`src/rtl/clk_sw_pkg.sv`:
```
// Shared select encodings and control-FSM states for the 800M/500M/1000M clock switch.
package clk_sw_pkg;

  localparam logic [1:0] SEL_800M  = 2'b00;
  localparam logic [1:0] SEL_500M  = 2'b01;
  localparam logic [1:0] SEL_1000M = 2'b10;
  localparam logic [1:0] SEL_RSVD  = 2'b11;

  typedef enum logic [1:0] {
    ST_IDLE   = 2'd0,
    ST_SETTLE = 2'd1,
    ST_DONE   = 2'd2
  } state_t;

  function automatic logic sel_is_legal(input logic [1:0] sel);
    return sel != SEL_RSVD;
  endfunction

endpackage

```
`src/rtl/clk_sel_ctrl_settle_timer.sv`:
```
// Loadable down-counter that parks at zero; tick flags the zero count.
module settle_timer #(
  parameter int CNT_W = 7
) (
  input  logic             clk,
  input  logic             rst,
  input  logic             load,
  input  logic [CNT_W-1:0] value,
  output logic             tick
);

  logic [CNT_W-1:0] cnt;

  always_ff @(posedge clk or posedge rst) begin
    if (rst) begin
      cnt <= '0;
    end else if (load) begin
      cnt <= value;
    end else if (cnt != '0) begin
      cnt <= cnt - 1'b1;
    end
  end

  assign tick = (cnt == '0);

endmodule

```
`src/rtl/clk_sel_ctrl.sv`:
```
// Request/handshake front end for the glitch-free clock switch: holds clk_sel through a
// settle window so the switch's synchronizers finish before the next retarget.
module clk_sel_ctrl
  import clk_sw_pkg::*;
#(
  parameter int         SETTLE_CYC = 64,
  parameter int         CNT_W      = 7,
  parameter logic [1:0] RST_SEL    = 2'b00
) (
  input  logic       clk,
  input  logic       rst,
  input  logic       req_valid,
  input  logic [1:0] req_sel,
  output logic       req_ready,
  output logic [1:0] clk_sel,
  output logic       busy,
  output logic       done,
  output logic       err,
  output logic [1:0] cur_sel
);

  localparam logic [CNT_W-1:0] SETTLE_LOAD = CNT_W'(SETTLE_CYC - 1);

  state_t state;
  logic   transfer;
  logic   start_settle;
  logic   tick;

  // req_ready is only high in IDLE, so a transfer implies the FSM is idle.
  assign transfer     = req_valid & req_ready;
  assign start_settle = transfer & sel_is_legal(req_sel) & (req_sel != cur_sel);

  settle_timer #(
    .CNT_W(CNT_W)
  ) u_timer (
    .clk  (clk),
    .rst  (rst),
    .load (start_settle),
    .value(SETTLE_LOAD),
    .tick (tick)
  );

  always_ff @(posedge clk or posedge rst) begin
    if (rst) begin
      state     <= ST_IDLE;
      clk_sel   <= RST_SEL;
      cur_sel   <= RST_SEL;
      req_ready <= 1'b1;
      busy      <= 1'b0;
      done      <= 1'b0;
      err       <= 1'b0;
    end else begin
      done <= 1'b0;
      err  <= 1'b0;
      case (state)
        ST_IDLE: begin
          if (transfer) begin
            if (!sel_is_legal(req_sel)) begin
              err <= 1'b1;
            end else if (req_sel == cur_sel) begin
              state     <= ST_DONE;
              done      <= 1'b1;
              req_ready <= 1'b0;
            end else begin
              state     <= ST_SETTLE;
              clk_sel   <= req_sel;
              busy      <= 1'b1;
              req_ready <= 1'b0;
            end
          end
        end
        ST_SETTLE: begin
          if (tick) begin
            state   <= ST_DONE;
            cur_sel <= clk_sel;
            busy    <= 1'b0;
            done    <= 1'b1;
          end
        end
        ST_DONE: begin
          state     <= ST_IDLE;
          req_ready <= 1'b1;
        end
        default: begin
          state     <= ST_IDLE;
          busy      <= 1'b0;
          req_ready <= 1'b1;
        end
      endcase
    end
  end

endmodule

```
`config.mk`:
```
export PLATFORM = asap7
export DESIGN_NAME = clk_sel_ctrl
export DESIGN_NICKNAME = d
export VERILOG_FILES = /design/src/rtl/clk_sw_pkg.sv /design/src/rtl/clk_sel_ctrl_settle_timer.sv /design/src/rtl/clk_sel_ctrl.sv
export SDC_FILE = /design/constraint.sdc
export NUM_CORES = 1
export LEC_CHECK = 0
export ABC_AREA = 1
export BUFFER_PORTS_ARGS = -buffer_cell BUFx2_ASAP7_75t_R
export CORE_ASPECT_RATIO = 0.9
export CORE_MARGIN = 2.5
export CORE_UTILIZATION = 47
export CORNER = BC
export CTS_CLUSTER_DIAMETER = 8
export DETAILED_ROUTE_END_ITERATION = 7
export GPL_TIMING_DRIVEN = 0
export PLACE_DENSITY_LB_ADDON = 0.15
export SYNTH_ARGS = -nofsm -noshare
export SYNTH_HDL_FRONTEND = slang
export SYNTH_SLANG_ARGS = --single-unit
```
`constraint.sdc`:
```
# times in ps, capacitances in fF
create_clock -name clk -period 320 [get_ports clk]
set_input_delay 48 -clock clk [delete_from_list [all_inputs] [get_ports clk]]
set_output_delay 48 -clock clk [all_outputs]
set_load 1 [all_outputs]
```
==> results.py, run 1 <==
metrics = {
    "power": {
        "swShare_pct": 37.7,
        "sequentialPowerShare_pct": 41.9,
        "ir_worst_vdd_mv": 7.02,
        "power.density_nw_per_um2": 19800,
        "p_comb_share_pct": 45.1,
        "p_sw_uw": 119,
        "p_clk_share_pct": 13.0,
        "p_leak_nw": 7.64,
        "p_int_uw": 197,
    },
    "drt": {
        "wire_per_inst_um": 1.32,
        "drt-total-wl_um": 201,
        "drc": 0,
        "vias_per_cell": 5.07,
        "detail_route.iter0.violations": 11,
        "dr.pass1.iters": 3,
        "via_count": 771,
        "ant_nets": 0,
    },
    "cells_and_area": {
        "area_growth_pct": 21.8,
        "diodes": 0,
        "multi_input_area_um2": 5.95,
        "nets": 124,
        "layout-drive-gt1-share_pct": 30.5,
        "ff_latch_area_um2": 6.44,
        "finalNonFillerCells": 152,
        "fillers": 141,
    },
    "setup_path": {
        "crit_path_end_kind": "flip-flop",
        "path_max_fanout": 6,
        "critical_path_class": "flip-flop to flip-flop",
        "cp.required_ps": 340,
        "startpoint_type": "flip-flop",
        "arrival_ps": 190,
    },
    "clock_network": {
        "post-cts-setup-buffer-count": 0,
        "cts_sinks": 17,
        "clk_pin_slew_ps": 21,
        "numCtsBuffers": 3,
        "cts_tree": "done",
        "cts-root-buf": "BUFx2",
        "h-tree-depth": 1,
        "cts_resized": 0,
        "ctsHoldBuffers": 0,
        "clock_latency_ps": 32,
        "clockBufferDepth": 2,
    },
    "floorplan": {
        "die-area_um2": 106,
        "initial_core_util_pct": 51.9,
        "die_h_um": 10.0,
        "rows": 17,
        "num_io_pins": 13,
        "fp.coreArea_um2": 25.3,
        "die_x_um": 10.6,
    },
    "yosys": {
        "ys_seq_area_share_pct": 49.1,
        "syn_area_um2": 13.1,
        "ys_types": 22,
        "postSynthAreaPerCell_um2": 0.153,
        "synth_xor_xnor_area_share_pct": 7.33,
        "synth_comb_area_leader": "simple AND/OR/NAND/NOR gates",
        "synthTopCellsByCount": "17 x DFFASRHQNx1, 15 x NAND2x1, 11 x INVx1",
        "synth_most_common_cell": "DFFASRHQNx1",
        "yosys.area_share.simple_pct": 26.1,
        "yosysTopAreaCell": "DFFASRHQNx1",
        "synthFlopType": "DFFASRHQNx1",
        "ys_warn_count": 1,
        "synthAdderAreaFrac_pct": 0,
        "ys_top_cells_by_area": "DFFASRHQNx1 49%, NAND2x1 10%, INVx1 3.7%, NAND3x1 3.7%, XNOR2x2 3.7%",
        "ys_seq_elements": 17,
        "yosys.area.top_type_share_pct": 49.1,
        "synth-compound-area-share_pct": 11.9,
        "synthArstFlopShare_pct": 100,
        "synthCells": 86,
    },
    "timing": {
        "clock_skew_ps": 2.20,
        "fmax_ghz": 5.89,
        "relSlewSlack_pct": 67.2,
        "finalHoldViolCount": 0,
        "setup_viol": 0,
        "min_period_ps": 170,
        "tns_ps": 0,
        "tightest_slew_ps": 105,
        "slew_viol_final": 0,
        "post-route-period-util_pct": 53.0,
        "rsz0062_at_grt": "false",
    },
    "global_route": {
        "grt_max_degree": 18,
        "grt_pass1_wl_um": 336,
        "grt_pass1_vias": 739,
        "m2_usage_pct": 5.21,
        "gr-usage-m3_pct": 4.25,
        "grt_usage_pct": 2.45,
        "use_m4_pct": 1.48,
        "grt.overflow.total": 0,
        "grt_busiest_layer": "M2",
    },
    "placement": {
        "place_congestion": 0.464,
        "io_buffers": 12,
        "dp_hpwl_um": 160,
        "post-place-cells": 148,
    },
    "worst_hold_path": {
        "hp-class": "input pin to flip-flop",
    },
    "outcome": {
        "status": "completed",
    },
    "run": {
        "maxCapViolCount": 0,
    },
}
path summary, 6_finish.rpt:
| path | slack [ps] | end | cells after the start | start |
|---|---|---|---|---|
| worst max-delay path | 150 | cur_sel[0]$_DFFE_PP0P_ | 5 | u_timer.cnt[0]$_DFFE_PP0P_ |
| worst min-delay path | 29 | err$_DFF_PP0_ | 2 | req_sel[1] |
| worst max register to register | 150 | cur_sel[0]$_DFFE_PP0P_ | 5 | u_timer.cnt[0]$_DFFE_PP0P_ |
| worst min register to register | 46 | u_timer.cnt[6]$_DFFE_PP0P_ | 1 | u_timer.cnt[6]$_DFFE_PP0P_ |
| max in group asynchronous | 242 | req_ready$_DFFE_PP1P_ | 2 | rst |
| min in group asynchronous | 36 | done$_DFF_PP0_ | 2 | rst |
registers in the layout, indices dropped and copies added (netlist names):
| register | count |
|---|---|
| req_ready | 1 |
| done | 1 |
| clk_sel | 2 |
| busy | 1 |
| cur_sel | 2 |
| u_timer.cnt | 7 |
| state | 2 |
| err | 1 |
cells in the final DEF (no fill, tap or decap), drive strengths merged, types with 3 or more instances in the layout:
| cell type | instances |
|---|---|
| XOR2 | 3 |
| NAND3 | 3 |
| DFFASRHQN | 17 |
| XNOR2 | 3 |
| TIEHI | 17 |
| NAND2 | 18 |
| OAI21 | 4 |
| INV | 14 |
| OA21 | 3 |
| AND2 | 4 |
| NOR2 | 3 |
| BUF | 16 |
| AOI21 | 3 |
| AO21 | 5 |
metal layers:
metal / wire (um) / part of all wire, %
M3: 90 / 45
M5: 12 / 6.0
M2: 80 / 40
M7: 0 / 0
M4: 18 / 9.0
M6: 0 / 0
power by group through the flow:
stage / Clock [mW] / Sequential [mW] / Combinational (mW)
final: 0.0413 / 0.133 / 0.143
after global placement: 0 / 0.134 / 0.143
after global routing: 0.0443 / 0.135 / 0.150
after floorplan: 0 / 0.133 / 0.122
after detailed placement: 0 / 0.135 / 0.144
after CTS: 0.0422 / 0.133 / 0.145
worst max-delay path: stages, from the launching register on:
cell,delay [ps]
DFFASRHQNx1,52
AND2x2,25
NAND2x2,15
NOR2x1,13
NAND2x1,28
OA21x2,23
cells by family after synthesis:
logic type	after synthesis
AND/OR/NAND/NOR	33
buffers and inverters	14
AO/OA/AOI/OAI	15
other	1
flip-flops	17
XOR/XNOR	6
per-stage QoR:
stage | utilization [%] | setup WS, ps | hold WS, ps | power [mW] | area (um^2)
floorplan | - | 161 | 43.4 | 0.255 | 13.8
global placement | 62.1 | 138 | 44.4 | 0.277 | 15.7
detailed placement | 62.1 | 137 | 46.4 | 0.279 | 15.7
CTS | 63.2 | 150 | 28.9 | 0.320 | 16.0
global route | 63.2 | 145 | 28.9 | 0.329 | 16.0
finish | 63.2 | 150 | 29.5 | 0.317 | 16.0
area by class of cell:
cell class	count	share of cell area (%)
tie	17	4.65
sequential	17	40.3
timing repair buffer	12	5.47
multi-input combinational	54	37.2
inverter	14	4.29
tap	34	6.20
clock buffer	4	1.82
Note: power is estimated with default switching activity, not from simulation.
==> run 2: changes to the inputs <==
==> constraint.sdc (replaced) <==
# times in ps, capacitances in fF
create_clock -name clk -period 175 [get_ports clk]
set_input_delay 26.25 -clock clk [delete_from_list [all_inputs] [get_ports clk]]
set_output_delay 26.25 -clock clk [all_outputs]
set_load 1 [all_outputs]
==> run 2 against run 1 <==
  * Routed wire length is the same
  * Sequential cell count did not move
  * Sequential power grew 83%
  * Via count grew 0.39%
  * Critical path type unchanged
  * Largest power group unchanged
  * Highest routed layer unchanged
==> results.py, run 2 (synthesis results as in run 1) <==
metrics = {
    "timing": {
        "clock_skew_ps": 2.24,
        "min_period_ps": 168,
        "relSlewSlack_pct": 67.2,
        "setup_viol": 0,
        "slew_viol_final": 0,
        "post-route-period-util_pct": 96.0,
        "rsz0062_at_grt": "false",
        "tightest_slew_ps": 105,
        "finalHoldViolCount": 0,
        "tns_ps": 0,
        "fmax_ghz": 5.95,
    },
    "drt": {
        "drc": 0,
        "dr.pass1.iters": 3,
        "wl_m4_um": 18,
        "vias_per_cell": 5.09,
        "ant_nets": 0,
        "wl_m3_um": 90,
        "wire_per_inst_um": 1.32,
        "highest_layer": "M5",
        "via_count": 774,
        "drt-m2-wl_um": 79,
        "drt-total-wl_um": 201,
        "detail_route.iter0.violations": 10,
    },
    "global_route": {
        "grt_pass1_wl_um": 336,
        "grt_pass1_vias": 739,
        "grt.overflow.total": 0,
        "grt_max_degree": 18,
        "grt_usage_pct": 2.45,
    },
    "clock_network": {
        "h-tree-depth": 1,
        "clock_latency_ps": 32,
        "numCtsBuffers": 3,
        "clockBufferDepth": 2,
        "ctsHoldBuffers": 0,
        "cts_sinks": 17,
        "cts-root-buf": "BUFx2",
        "clk_pin_slew_ps": 21,
        "cts_tree": "done",
    },
    "floorplan": {
        "num_io_pins": 13,
        "initial_core_util_pct": 51.9,
        "die_x_um": 10.6,
        "die-area_um2": 106,
        "rows": 17,
        "die_h_um": 10.0,
        "fp.coreArea_um2": 25.3,
    },
    "setup_path": {
        "arrival_ps": 189,
        "cp.required_ps": 196,
        "crit_path_end_kind": "flip-flop",
        "rr_worst_depth": 5,
        "critical_path_class": "flip-flop to flip-flop",
        "path_max_fanout": 10,
        "startpoint_type": "flip-flop",
    },
    "placement": {
        "dp_hpwl_um": 160,
        "place_congestion": 0.464,
        "io_buffers": 12,
        "post-place-cells": 148,
    },
    "cells_and_area": {
        "nets": 124,
        "layout-drive-gt1-share_pct": 31.4,
        "finalNonFillerCells": 152,
        "diodes": 0,
        "area_growth_pct": 22.2,
        "regMostFlops": "u_timer.cnt",
        "layout_common_cells": "17 x DFFASRHQNx1, 17 x TIEHIx1, 16 x BUFx2",
        "largest_reg_flops": 7,
    },
    "power": {
        "ir_worst_vdd_mv": 12.9,
        "p_leak_nw": 7.73,
        "power.density_nw_per_um2": 36200,
        "power.total_uw": 581,
    },
    "outcome": {
        "status": "completed",
    },
    "run": {
        "maxCapViolCount": 0,
    },
    "worst_hold_path": {
        "hp-class": "input pin to flip-flop",
        "whs_path_depth": 2,
    },
}
run 2: changes by cell type in the layout (fill, tap and decap cells not counted):
cell / delta
NAND2x2: +1
NAND2x1: -1
run 2: layout make-up:
| cell class | instances | area, um^2 |
|---|---|---|
| sequential | 17 | 6.44 |
| clock buffer | 4 | 0.292 |
| tie | 17 | 0.744 |
| timing repair buffer | 12 | 0.875 |
| tap | 34 | 0.991 |
| fill | 141 | 9.24 |
| inverter | 14 | 0.685 |
| multi-input combinational | 54 | 6.01 |
run 2: power by group:
part / total, mW / internal [mW] / switching [mW]
logic: 0.263 / 0.134 / 0.129
registers: 0.243 / 0.197 / 0.0457
clock network: 0.0757 / 0.0306 / 0.0451
run 2: what timing repair did:
item	CTS	global route
resized for setup	0	1
setup buffers	0	0
setup endpoints to repair	0	2
run 2: metal layers:
| layer | up-vias | GRT usage (%) |
|---|---|---|
| M1 | 312 | - |
| M5 | 0 | 1.16 |
| M3 | 29 | 4.25 |
| M2 | 422 | 5.21 |
| M7 | - | 0 |
| M4 | 11 | 1.48 |
| M6 | 0 | 0 |
run 2: through the flow:
stage | utilization (%) | setup WS, ps | area, um^2 | hold WS [ps]
4_1_cts | 63.2 | 4.99 | 16.0 | 7.11
2_1_floorplan | - | 16.5 | 13.8 | 25.7
6_report | 63.4 | 6.98 | 16.0 | 7.73
3_3_place_gp | 62.1 | 7.00 | 15.7 | 44.4
5_1_grt | 63.4 | 0.529 | 16.0 | 7.12
3_5_place_dp | 62.1 | 6.74 | 15.7 | 44.7
run 2: worst max-delay path: stages (launching register included):
cell         delay (ps)
DFFASRHQNx1          52
XOR2x2               32
AOI21x1              30
NAND2x2              24
NAND2x1              10
NAND2x1               8
run 2: final timing paths:
| path | startpoint | endpoint | slack, ps |
|---|---|---|---|
| max | cur_sel[0]$_DFFE_PP0P_ | clk_sel[0]$_DFFE_PP0P_ | 7 |
| min | req_sel[1] | err$_DFF_PP0_ | 8 |
| max reg2reg | cur_sel[0]$_DFFE_PP0P_ | clk_sel[0]$_DFFE_PP0P_ | 7 |
| min reg2reg | u_timer.cnt[6]$_DFFE_PP0P_ | u_timer.cnt[6]$_DFFE_PP0P_ | 46 |
| max in group asynchronous | rst | req_ready$_DFFE_PP1P_ | 118 |
| min in group asynchronous | rst | done$_DFF_PP0_ | 14 |
